File: src/rtl/fu_issue_arbiter_pkg.sv
// Shared types and constants for the functional-unit issue arbiter.
// Holds the store-drain FSM state encoding and the ROB index width.
package fu_issue_arbiter_pkg;

   localparam int ROB_IDX_SIZE = 5;

   localparam int FU_ARB_STORE_DRAIN_CYCLES = 2;

   typedef logic [ROB_IDX_SIZE-1:0] rob_idx_t;

   typedef enum logic [1:0] {
      ARB_IDLE   = 2'd0,
      ARB_DRAIN1 = 2'd1,
      ARB_DRAIN2 = 2'd2
   } arb_state_t;

endpackage

File: src/rtl/fu_issue_arbiter_if.sv
// Request/grant/issue-record bundle between the reservation stations, ROB and the arbiter.
// The master side drives requests; the slave side (the arbiter) drives grants and the record.
interface fu_issue_arbiter_if;
   import fu_issue_arbiter_pkg::*;

   logic     in_alu_req;
   rob_idx_t in_alu_rob_index;
   logic     in_ls_req;
   logic     in_ls_is_store;
   rob_idx_t in_ls_rob_index;
   rob_idx_t in_rob_head_index;
   logic     in_flush;

   logic     out_alu_grant;
   logic     out_ls_grant;
   logic     out_busy;
   logic     out_issue_valid;
   rob_idx_t out_issue_rob_index;
   logic     out_issue_is_ls;

   modport master (
      output in_alu_req, in_alu_rob_index, in_ls_req, in_ls_is_store,
             in_ls_rob_index, in_rob_head_index, in_flush,
      input  out_alu_grant, out_ls_grant, out_busy, out_issue_valid,
             out_issue_rob_index, out_issue_is_ls
   );

   modport slave (
      input  in_alu_req, in_alu_rob_index, in_ls_req, in_ls_is_store,
             in_ls_rob_index, in_rob_head_index, in_flush,
      output out_alu_grant, out_ls_grant, out_busy, out_issue_valid,
             out_issue_rob_index, out_issue_is_ls
   );

endinterface

File: src/rtl/fu_issue_arbiter_ls_store_drain_fsm.sv
// Store drain tracker: after a store issues, the dmem write port stays busy for
// FU_ARB_STORE_DRAIN_CYCLES cycles; flush does not abort it, reset does.
module ls_store_drain_fsm
   import fu_issue_arbiter_pkg::*;
(
   input  logic in_clk,
   input  logic in_rst,
   input  logic in_store_grant,
   output logic out_busy
);

   arb_state_t state_q, state_d;

   // NOTE: every combinational output gets a default first so no path leaves it unassigned (no latch).
   always_comb begin
      state_d = state_q;
      unique case (state_q)
         ARB_IDLE:   if (in_store_grant) state_d = ARB_DRAIN1;
         ARB_DRAIN1: state_d = ARB_DRAIN2;
         ARB_DRAIN2: state_d = ARB_IDLE;
         default:    state_d = ARB_IDLE;
      endcase
   end

   // NOTE: state registers use non-blocking assignment so all flops update together at the edge.
   always_ff @(posedge in_clk) begin
      if (in_rst) state_q <= ARB_IDLE;
      else        state_q <= state_d;
   end

   assign out_busy = (state_q != ARB_IDLE);

endmodule

File: src/rtl/fu_issue_arbiter.sv
// Single-port issue arbiter for func_units: fixed ALU priority, stores held to the ROB head,
// LS blocked during store drain. Optional LS starvation guard: FU_ARB_STARVE_GUARD_EN.
module fu_issue_arbiter
   import fu_issue_arbiter_pkg::*;
#(
   parameter int STARVE_LIMIT = 4
)
(
   input logic               in_clk,
   input logic               in_rst,
   fu_issue_arbiter_if.slave arb
);

   logic     alu_ok;
   logic     ls_ok;
   logic     alu_grant;
   logic     ls_grant;
   logic     drain_busy;
   logic     store_at_head;

   logic     issue_valid_q, issue_valid_d;
   rob_idx_t issue_rob_index_q, issue_rob_index_d;
   logic     issue_is_ls_q, issue_is_ls_d;

   always_comb begin
      store_at_head = (arb.in_ls_rob_index == arb.in_rob_head_index);
      alu_ok = arb.in_alu_req & ~arb.in_flush & ~in_rst;
      ls_ok  = arb.in_ls_req & ~arb.in_flush & ~in_rst & ~drain_busy &
               (~arb.in_ls_is_store | store_at_head);
   end

`ifdef FU_ARB_STARVE_GUARD_EN
   localparam int CNT_W = $clog2(STARVE_LIMIT + 1);

   logic [CNT_W-1:0] starve_cnt_q, starve_cnt_d;
   logic             starved;

   assign starved = (starve_cnt_q == CNT_W'(STARVE_LIMIT));

   // Once LS has lost STARVE_LIMIT times in a row it takes priority for one grant.
   always_comb begin
      alu_grant    = alu_ok & ~(starved & ls_ok);
      ls_grant     = ls_ok & (starved | ~alu_ok);
      starve_cnt_d = starve_cnt_q;
      if (ls_grant | arb.in_flush)
         starve_cnt_d = '0;
      else if (ls_ok & alu_ok & ~starved)
         starve_cnt_d = starve_cnt_q + 1'b1;
   end

   always_ff @(posedge in_clk) begin
      if (in_rst) starve_cnt_q <= '0;
      else        starve_cnt_q <= starve_cnt_d;
   end
`else
   logic unused_starve_limit;
   assign unused_starve_limit = ^STARVE_LIMIT;

   always_comb begin
      alu_grant = alu_ok;
      ls_grant  = ls_ok & ~alu_ok;
   end
`endif

   ls_store_drain_fsm u_drain (
      .in_clk         (in_clk),
      .in_rst         (in_rst),
      .in_store_grant (ls_grant & arb.in_ls_is_store),
      .out_busy       (drain_busy)
   );

   // The index holds across idle cycles so the ROB side can still read the last issue.
   always_comb begin
      issue_valid_d     = alu_grant | ls_grant;
      issue_is_ls_d     = ls_grant;
      issue_rob_index_d = issue_rob_index_q;
      if (alu_grant)     issue_rob_index_d = arb.in_alu_rob_index;
      else if (ls_grant) issue_rob_index_d = arb.in_ls_rob_index;
   end

   always_ff @(posedge in_clk) begin
      if (in_rst) begin
         issue_valid_q     <= 1'b0;
         issue_rob_index_q <= '0;
         issue_is_ls_q     <= 1'b0;
      end else begin
         issue_valid_q     <= issue_valid_d;
         issue_rob_index_q <= issue_rob_index_d;
         issue_is_ls_q     <= issue_is_ls_d;
      end
   end

   assign arb.out_alu_grant       = alu_grant;
   assign arb.out_ls_grant        = ls_grant;
   assign arb.out_busy            = drain_busy;
   assign arb.out_issue_valid     = issue_valid_q;
   assign arb.out_issue_rob_index = issue_rob_index_q;
   assign arb.out_issue_is_ls     = issue_is_ls_q;

endmodule

File: src/flat_wrapper.sv
// flat-port wrapper written by rule: the top's interface ports become plain ports
module fu_issue_arbiter_flat import fu_issue_arbiter_pkg::*;
#(
   parameter int STARVE_LIMIT = 4
)
  (in_clk, in_rst, arb_in_alu_req, arb_in_alu_rob_index, arb_in_ls_req, arb_in_ls_is_store, arb_in_ls_rob_index, arb_in_rob_head_index, arb_in_flush, arb_out_alu_grant, arb_out_ls_grant, arb_out_busy, arb_out_issue_valid, arb_out_issue_rob_index, arb_out_issue_is_ls);
  fu_issue_arbiter_if arb_i ();
  input logic in_clk;
  input logic in_rst;
  input wire logic [$bits(arb_i.in_alu_req)-1:0] arb_in_alu_req;
  input wire logic [$bits(arb_i.in_alu_rob_index)-1:0] arb_in_alu_rob_index;
  input wire logic [$bits(arb_i.in_ls_req)-1:0] arb_in_ls_req;
  input wire logic [$bits(arb_i.in_ls_is_store)-1:0] arb_in_ls_is_store;
  input wire logic [$bits(arb_i.in_ls_rob_index)-1:0] arb_in_ls_rob_index;
  input wire logic [$bits(arb_i.in_rob_head_index)-1:0] arb_in_rob_head_index;
  input wire logic [$bits(arb_i.in_flush)-1:0] arb_in_flush;
  output wire logic [$bits(arb_i.out_alu_grant)-1:0] arb_out_alu_grant;
  output wire logic [$bits(arb_i.out_ls_grant)-1:0] arb_out_ls_grant;
  output wire logic [$bits(arb_i.out_busy)-1:0] arb_out_busy;
  output wire logic [$bits(arb_i.out_issue_valid)-1:0] arb_out_issue_valid;
  output wire logic [$bits(arb_i.out_issue_rob_index)-1:0] arb_out_issue_rob_index;
  output wire logic [$bits(arb_i.out_issue_is_ls)-1:0] arb_out_issue_is_ls;
  assign arb_i.in_alu_req = arb_in_alu_req;
  assign arb_i.in_alu_rob_index = arb_in_alu_rob_index;
  assign arb_i.in_ls_req = arb_in_ls_req;
  assign arb_i.in_ls_is_store = arb_in_ls_is_store;
  assign arb_i.in_ls_rob_index = arb_in_ls_rob_index;
  assign arb_i.in_rob_head_index = arb_in_rob_head_index;
  assign arb_i.in_flush = arb_in_flush;
  assign arb_out_alu_grant = arb_i.out_alu_grant;
  assign arb_out_ls_grant = arb_i.out_ls_grant;
  assign arb_out_busy = arb_i.out_busy;
  assign arb_out_issue_valid = arb_i.out_issue_valid;
  assign arb_out_issue_rob_index = arb_i.out_issue_rob_index;
  assign arb_out_issue_is_ls = arb_i.out_issue_is_ls;
  fu_issue_arbiter #(.STARVE_LIMIT(STARVE_LIMIT)) u_core (.in_clk(in_clk), .in_rst(in_rst), .arb(arb_i));
endmodule
File: config.mk
export PLATFORM = asap7
export DESIGN_NAME = fu_issue_arbiter_flat
export DESIGN_NICKNAME = d
export VERILOG_FILES = /design/src/rtl/fu_issue_arbiter_pkg.sv /design/src/rtl/fu_issue_arbiter_if.sv /design/src/rtl/fu_issue_arbiter_ls_store_drain_fsm.sv /design/src/rtl/fu_issue_arbiter.sv /design/src/flat_wrapper.sv
export SDC_FILE = /design/constraint.sdc
export NUM_CORES = 1
export LEC_CHECK = 0
export BUFFER_PORTS_ARGS = -buffer_cell BUFx4_ASAP7_75t_R
export CELL_PAD_IN_SITES_DETAIL_PLACEMENT = 1
export CELL_PAD_IN_SITES_GLOBAL_PLACEMENT = 1
export CORE_UTILIZATION = 35
export CORNER = TC
export CTS_CLUSTER_SIZE = 25
export DETAILED_ROUTE_END_ITERATION = 12
export GPL_TIMING_DRIVEN = 0
export PLACE_DENSITY_LB_ADDON = 0.1
export SLEW_MARGIN = 20
export SYNTH_ARGS = -nofsm -noshare
export SYNTH_HDL_FRONTEND = slang
export SYNTH_SLANG_ARGS = --single-unit
File: constraint.sdc
# times in ps, capacitances in fF
create_clock -name in_clk -period 510 [get_ports in_clk]
set_input_delay 102 -clock in_clk [delete_from_list [all_inputs] [get_ports in_clk]]
set_output_delay 102 -clock in_clk [all_outputs]
set_load 2 [all_outputs]
==> results of run 1 <==
[worst paths after layout]
check / start / to / slack, ps / cells after the start
max reg2reg: u_core.u_drain.state_q[0]$_SDFFE_PP0P_ / u_core.arb.out_issue_rob_index[2]$_SDFFE_PP0P_ / 294 / 5
min: u_core.u_drain.state_q[1]$_SDFFE_PP0P_ / u_core.u_drain.state_q[1]$_SDFFE_PP0P_ / 62 / 1
min reg2reg: u_core.u_drain.state_q[1]$_SDFFE_PP0P_ / u_core.u_drain.state_q[1]$_SDFFE_PP0P_ / 62 / 1
max: arb_in_ls_rob_index[3] / arb_out_ls_grant / 137 / 6
[synth_stat cells]
master    number  area share (%)
XNOR2x2        2             4.4
NAND2x1        2             2.4
AND3x1         2             2.4
DFFHQNx1       9              36
XNOR2x1        3             7.2
INVx1         12             7.2
AND5x1         1             1.6
OA21x2        12              17
AO21x1         5             6.0
BUFx12f        1             3.6
AND5x2         1             4.0
OR2x2          1             1.2
NOR2x1         6             7.2
[cell usage in the layout, fill, tap and decap left out]
cell type	count
AND5x2	1
BUFx12f	1
INVx1	12
OR2x2	1
OA21x2	12
AND5x1	1
BUFx4	30
AND3x1	2
XNOR2x2	2
DFFHQNx1	9
NOR2x1	6
AO21x1	5
XNOR2x1	3
BUFx2	4
NAND2x1	2
[power by group]
group / leakage, nW / switching [mW] / internal (mW)
Clock: 0.273 / 0.00761 / 0.00793
Combinational: 9.18 / 0.00464 / 0.00877
Sequential: 2.00 / 0.000520 / 0.0220
Total: 11.5 / 0.0128 / 0.0387
[layer usage]
layer / vias to the layer above / wire [um] / GRT usage, %
M4: 18 / 19 / 3.27
M6: 0 / 0 / 0
M7: - / 0 / 0
M1: 245 / - / -
M5: 0 / 13 / 3.45
M3: 40 / 65 / 8.90
M2: 270 / 56 / 8.78
[sequential cells by signal, indices dropped and copies added (netlist names)]
signal,count
u_core.arb.out_issue_is_ls,1
u_core.arb.out_issue_rob_index,5
u_core.arb.out_issue_valid,1
u_core.u_drain.state_q,2
[area by class of cell]
type / instances / share of cell area [%]
Sequential cell: 9 / 22.7
Inverter: 12 / 4.53
Timing Repair Buffer: 30 / 26.4
Tap cell: 32 / 8.06
Clock buffer: 4 / 2.52
Multi-Input combinational cell: 35 / 33.5
Buffer: 1 / 2.27
[kinds of logic after synthesis]
logic type | count (synthesis) | synth area share [%]
compound gates | 17 | 22.8
xor+xnor | 5 | 11.6
buf+inv | 13 | 10.8
flops | 9 | 36.0
simple gates | 13 | 18.8
[through the flow]
stage	utilization [%]	setup WS [ps]	hold slack, ps	cell area [um2]
2_1_floorplan	-	191	58.0	7.29
3_3_place_gp	57.6	137	60.8	11.3
3_5_place_dp	57.6	137	60.6	11.3
4_1_cts	59.1	136	61.6	11.6
5_1_grt	59.1	133	64.1	11.6
6_report	59.1	137	61.7	11.6
==> impl_metrics.toml, run 1 <==
[power_and_ir_drop]
power_density_nw_per_um2 = 4450
power_leakage_nw = 11.5
max-vdd-ir-drop_mv = 1.61
finalPower_mw = 0.0515

[setup_path]
cp.required_ps = 408
cpPeakStageDelay_ps = 38
path_max_fanout = 10
worstSetupPathType = "in2out"
worstPathCellList = "BUFx4 -> XNOR2x2 -> AND5x2 -> OA21x2 -> BUFx12f -> BUFx4"
crit_path_start_kind = "primary input"
endpoint_kind = "output port"
crit_top_cell = "BUFx4"
crit_family = "buffers and inverters"
slowest_stage = "AND5x2"
arrival_ps = 271
path_buf_inv = 3

[clocking]
cts_max_level = 1
clock-sinks = 9
cts-hold-fix-buffers = 0
cts_buffer_depth = 2
cts_buffers = 3
cts_setup_buffers = 0
cts_tree = "built"
clk-insertion-delay-late_ps = 39
cts_resized = 0
cts_root_buffer = "BUFx2"
clkSlewWorstSetupHoldPaths_ps = 19

[floorplanning]
fp-row-count = 16
die_h_um = 6.56
core_area_um2 = 19.6
io_pins = 31
initial_core_util_pct = 37.2
die-area_um2 = 43.1
die_w_um = 6.56

[routing]
drt_iter0_markers = 10
num_vias = 573
drc_errors = 0
wl_per_cell_um = 1.26
ant_nets = 0
vias_per_cell = 4.66
drtPass1Iterations = 2
wirelength_um = 155

[timing]
setup_violations = 0
fmaxAchievable_mhz = 2680
hold_viol_final = 0
worst_pin_slew_ps = 48.3
rsz0062_at_grt = "no"
timing.final.crit_period_ps = 373
tns_ps = 0
final-max-slew-violation-count = 0
fin_crit_sh_pct = 73.1
slew_headroom_pct = 84.9
skew_ps = 2.25

[finish]
area_growth_pct = 58.8
fin_nets = 113
ff_latch_area_um2 = 2.62
drive_above_1_share_pct = 56.0
multi_input_area_um2 = 3.88
final_cells = 123
n_antenna_cell = 0
n_fill_cell = 145

[global_routing]
grt_pass1_vias = 640
grt_pass1_wl_um = 256
gr-total-overflow = 0
grt_max_degree = 11
track_usage_pct = 4.90

[synth]
syn_inst = 57
syn_avg_cell_area_um2 = 0.128
ys_ff_latch = 9
yosysWarnings = 1
yosysSeqAreaShare_pct = 36.0
ys_types = 13
mappedNetlistArea_um2 = 7.29
syn_nets = 78

[placed_design]
placed_cells = 119
port_buffers = 30
dp_hpwl_um = 139
gp_congestion = 0.480

[outcome]
outcome = "completed"

[min_path]
hold_path.class = "reg2reg"

[job]
maxCapViolCount = 0
Note: power is estimated with default switching activity, not from simulation.
==> run 2, diff against run 1 <==
- CORE_UTILIZATION: 35 -> 29
- clock period: 510 -> 320 ps (I/O delays scaled with it)
==> run 2 against run 1 <==
Non-clock buffer count is the same. Total power up 59%. Cell area up 1.0%. First-iteration DRC count rose by 70%. Critical path depth stayed put. Global-route usage decreased by 0.41 points. Worst setup slack lost 120 ps. Combinational power increased by 59%. Hold slack worse by 14 ps. Utilization fell by 11 points. Largest cell class unchanged.
==> impl_metrics.toml, run 2 (synthesized netlist as in run 1, its figures left out) <==
[outcome]
outcome = "completed"

[routing]
wirelength_um = 159
ant_nets = 0
drc_errors = 0
vias_per_cell = 4.54
drt_iter0_markers = 17
wl_per_cell_um = 1.25
drtPass1Iterations = 2
num_vias = 577

[placed_design]
place_area_um2 = 11.4
dp_hpwl_um = 141
placed_cells = 123
port_buffers = 30
gp_congestion = 0.472

[timing]
fin_crit_sh_pct = 93.8
hold_viol_final = 0
skew_ps = 1.79
rsz0062_at_grt = "no"
final-max-slew-violation-count = 0
worst_pin_slew_ps = 47.4
slew_headroom_pct = 85.2
timing.final.crit_period_ps = 300
setup_violations = 0
fmaxAchievable_mhz = 3330
tns_ps = 0

[power_and_ir_drop]
power_density_nw_per_um2 = 6990
power_leakage_nw = 11.5
clockPowerShare_pct = 29.9
swShare_pct = 24.5
power.share.combinational_pct = 26.1
max-vdd-ir-drop_mv = 2.16
power.internal_mw = 0.0617
switching_power_mw = 0.0200
seq_power_share_pct = 44.0

[global_routing]
track_usage_pct = 4.49
grt_max_degree = 11
grt_pass1_wl_um = 270
grt_pass1_vias = 633
gr-total-overflow = 0

[finish]
multi_input_area_um2 = 3.88
largest_reg_flops = 5
area_growth_pct = 60.4
final_common_cell = "BUFx4"
fin_area_um2 = 11.7
drive_above_1_share_pct = 56.0
n_antenna_cell = 0
fin_nets = 113
postLayoutCoreUtil_pct = 48.4
final_cell_mix = "BUFx4, INVx1, OA21x2"
n_fill_cell = 172
ff_latch_area_um2 = 2.62
final_cells = 127

[floorplanning]
die-area_um2 = 49.2
core_area_um2 = 24.1
initial_core_util_pct = 30.2
die_h_um = 7.01
io_pins = 31
die_w_um = 7.01
fp-row-count = 18

[clocking]
clock-sinks = 9
cts_resized = 0
cts_tree = "built"
cts_max_level = 1
cts_buffers = 3
clkSlewWorstSetupHoldPaths_ps = 18
cts_setup_buffers = 0
cts_root_buffer = "BUFx2"
cts_buffer_depth = 2
clk-insertion-delay-late_ps = 39
cts-hold-fix-buffers = 0

[setup_path]
slowest_stage = "AND5x2"
cp.required_ps = 256
crit_path_start_kind = "primary input"
worstSetupPathType = "in2out"
cpPeakStageDelay_ps = 38
endpoint_kind = "output port"
worstPathCellList = "BUFx4 -> XNOR2x2 -> AND5x2 -> OA21x2 -> BUFx12f -> BUFx4"
arrival_ps = 236
crit_top_cell = "BUFx4"
path_max_fanout = 10

[min_path]
hold_path.class = "in2reg"

[job]
maxCapViolCount = 0
-- run 2: path summary, 6_finish.rpt --
| path | start | endpoint | slack [ps] | cells after the start |
|---|---|---|---|---|
| max | arb_in_ls_rob_index[3] | arb_out_ls_grant | 20 | 6 |
| min | arb_in_ls_is_store | u_core.u_drain.state_q[0]$_SDFFE_PP0P_ | 48 | 2 |
| max reg2reg | u_core.u_drain.state_q[0]$_SDFFE_PP0P_ | u_core.arb.out_issue_rob_index[1]$_SDFFE_PP0P_ | 103 | 5 |
| min reg2reg | u_core.u_drain.state_q[1]$_SDFFE_PP0P_ | u_core.u_drain.state_q[1]$_SDFFE_PP0P_ | 62 | 1 |
-- run 2: worst max-delay path, delay by kind of cell --
kind	cells	cell delay [ps]
XOR/XNOR	1	30
buffers and inverters	3	71
AO/OA/AOI/OAI	1	31
AND/OR/NAND/NOR	1	38
-- run 2: layer usage --
metal,track usage (%),up-vias,wire (um)
M7,0,-,0
M6,0,0,0
M5,4.13,0,17
M4,2.36,19,15
M3,7.64,39,67
M2,8.40,273,58
M1,-,246,-
-- run 2: area by class of cell --
| type | instances | share of cell area [%] |
|---|---|---|
| Clock buffer | 4 | 2.49 |
| Tap cell | 36 | 8.98 |
| Sequential cell | 9 | 22.4 |
| Inverter | 12 | 4.49 |
| Multi-Input combinational cell | 35 | 33.2 |
| Buffer | 1 | 2.24 |
| Timing Repair Buffer | 30 | 26.2 |
-- run 2: power groups by stage --
| stage | clock (mW) | combinational [mW] | sequential (mW) |
|---|---|---|---|
| global placement | 0 | 0.0215 | 0.0371 |
| floorplan | 0 | 0.0105 | 0.0371 |
| CTS | 0.0247 | 0.0217 | 0.0360 |
| global route | 0.0264 | 0.0223 | 0.0360 |
| finish | 0.0245 | 0.0213 | 0.0360 |
| detailed placement | 0 | 0.0216 | 0.0371 |
-- run 2: stage by stage --
stage          power, mW  worst slack, ps  hold WS (ps)
3_3_place_gp      0.0586             21.5          61.0
6_report          0.0818             19.9          47.6
3_5_place_dp      0.0588             20.3          60.3
4_1_cts           0.0824             20.3          47.1
5_1_grt           0.0847             14.5          44.5
2_1_floorplan     0.0476             77.0          58.0
==> run 3, diff against run 2 <==
- ABC_AREA: default -> 1
- CORE_UTILIZATION: 29 -> 31
==> run 3 against run 2 <==
Synthesized cell count is 28% higher. Maximum frequency grew 3.4%. Global-route usage increased by 0.18 points. Critical path type unchanged. Largest cell class unchanged.
==> impl_metrics.toml, run 3 <==
[timing]
fmaxAchievable_mhz = 3440
slew_headroom_pct = 77.6
worst_pin_slew_ps = 71.7
final-max-slew-violation-count = 0
skew_ps = 2.46
rsz0062_at_grt = "no"
timing.final.crit_period_ps = 290
hold_viol_final = 0
setup_violations = 0
tns_ps = 0
fin_crit_sh_pct = 90.7

[finish]
final_cell_mix = "BUFx4, INVx1, AOI21x1"
fin_nets = 128
largest_reg_flops = 5
postLayoutCoreUtil_pct = 48.7
n_antenna_cell = 0
final_common_cell = "BUFx4"
drive_above_1_share_pct = 50.0
area_growth_pct = 49.2

[setup_path]
reg2regPathDepth = 6
r2r_start = "u_core.u_drain.state_q[1]$_SDFFE_PP0P_"
worstReg2RegEnd = "u_core.arb.out_issue_rob_index[3]$_SDFFE_PP0P_"
crit_path_start_kind = "primary input"
endpoint_kind = "output port"
cp.required_ps = 256
r2r_setup_slack_ps = 119
path_max_fanout = 7
arrival_ps = 226
worstSetupPathType = "in2out"

[synth]
synthArstFlopShare_pct = 0
synth-simple-area-share_pct = 30.4
yosys-top-cells-area = "DFFHQNx1, AOI21x1, XOR2x2, AND2x2, AND3x1"
yosysSeqAreaShare_pct = 29.6
yosysMostFrequentCell = "INVx1"
yosysTopAreaCell = "DFFHQNx1"
synth_compound_area_share_pct = 18.1
synth_top_area_share_pct = 29.6
synth_common_cells = "INVx1, AOI21x1, DFFHQNx1"
yosysWarnings = 1
yosys.area_share.adder_pct = 0
synth-xor-area-share_pct = 12.7
syn_nets = 94
ys_types = 17
syn_avg_cell_area_um2 = 0.121
syn_inst = 73
ys_ff_latch = 9
synth_comb_area_leader = "simple AND/OR/NAND/NOR gates"
mappedNetlistArea_um2 = 8.87
yosys_most_used_dff = "DFFHQNx1"

[power_and_ir_drop]
finalPower_mw = 0.0872
power.internal_mw = 0.0628
swShare_pct = 28.0
power_density_nw_per_um2 = 6600
power.share.combinational_pct = 31.3
power_leakage_nw = 12.0
max-vdd-ir-drop_mv = 2.33
seq_power_share_pct = 40.4
clockPowerShare_pct = 28.3
switching_power_mw = 0.0244

[clocking]
cts_buffer_depth = 2
cts-hold-fix-buffers = 0
cts_setup_buffers = 0
cts_tree = "built"
cts_max_level = 1
cts_root_buffer = "BUFx2"
cts_buffers = 3
cts_resized = 0
clkSlewWorstSetupHoldPaths_ps = 18
clock-sinks = 9
clk-insertion-delay-late_ps = 39

[global_routing]
grt_pass1_vias = 793
track_usage_pct = 4.67
gr-total-overflow = 0
grt_pass1_wl_um = 303
grt_max_degree = 8

[min_path]
hold_path.class = "in2reg"
whs_path_depth = 2
min_from = "in_rst"
holdPathEnd = "u_core.arb.out_issue_rob_index[1]$_SDFFE_PP0P_"

[job]
maxCapViolCount = 0

[floorplanning]
fp-row-count = 19
die_h_um = 7.35
io_pins = 31
initial_core_util_pct = 32.7
core_area_um2 = 27.1
die-area_um2 = 54.0
die_w_um = 7.35

[routing]
drt_iter0_markers = 0
drc_errors = 0
wirelength_um = 178
num_vias = 723
vias_per_cell = 5.02
drtPass1Iterations = 1
wl_per_cell_um = 1.24
ant_nets = 0

[placed_design]
dp_hpwl_um = 163
port_buffers = 29
gp_congestion = 0.457

[outcome]
outcome = "completed"
[run 3: cell types whose count changed in the layout (fill, tap and decap cells not counted), sizes merged, moves of 2 or more]
cell	delta
OA21	-12
AND5	-2
NAND2	+3
AND2	+7
OAI21	+2
XOR2	+4
NAND3	+2
AOI21	+11
AND3	+6
AO21	-4
XNOR2	-2
INV	+3
[run 3: worst max-delay path, stage by stage]
cell and delay (ps):
BUFx4 24, NOR2x2 18, AND3x2 35, NAND2x2 14, AOI21x1 32, BUFx4 38
[run 3: worst max path at each step]
| stage | cells after the start | to | from |
|---|---|---|---|
| final | 6 | arb_out_ls_grant | arb_in_flush |
| after global routing | 6 | arb_out_ls_grant | arb_in_flush |
| after CTS | 6 | arb_out_ls_grant | arb_in_flush |
| after detailed placement | 6 | arb_out_ls_grant | arb_in_flush |
| after global placement | 6 | arb_out_ls_grant | arb_in_flush |
| after floorplan | 8 | u_core.arb.out_issue_rob_index[3]$_SDFFE_PP0P_ | in_rst |
[run 3: cell families (layout without fill, tap and decap cells)]
kind of cell | Yosys count | count (layout)
flip-flops | 9 | 9
AND/OR/NAND/NOR | 27 | 27
XOR/XNOR | 7 | 7
AO/OA/AOI/OAI | 14 | 14
buffers and inverters | 16 | 49
[run 3: per-layer routing]
metal  GRT usage (%)  vias to the layer above  wire [um]
M1                 -                      292          -
M7                 0                        -          0
M5              3.62                        0         19
M4              1.77                       21         11
M6                 0                        0          0
M2              8.20                      367         62
M3              9.37                       43         84
[run 3: power groups by stage]
stage | combinational, mW | sequential [mW] | clock, mW
2_1_floorplan | 0.0163 | 0.0364 | 0
4_1_cts | 0.0276 | 0.0352 | 0.0251
5_1_grt | 0.0286 | 0.0353 | 0.0259
3_3_place_gp | 0.0274 | 0.0365 | 0
6_report | 0.0273 | 0.0352 | 0.0247
3_5_place_dp | 0.0275 | 0.0365 | 0
[run 3: per-stage QoR]
step	hold WS (ps)	instance area (um2)	setup WS, ps	instances
floorplan	54.2	8.86	76.4	73
global placement	56.3	12.9	29.2	140
detailed placement	57.9	12.9	28.4	140
CTS	34.6	13.2	28.2	144
global route	34.7	13.2	23.2	144
finish	35.1	13.2	29.7	144
[run 3: layout make-up]
cell class	count	area, um2
sequential	9	2.62
buffer	1	0.146
timing repair buffer	29	2.96
clock buffer	4	0.292
multi-input combinational	48	5.42
tap	38	1.11
fill	199	13.9
inverter	15	0.671
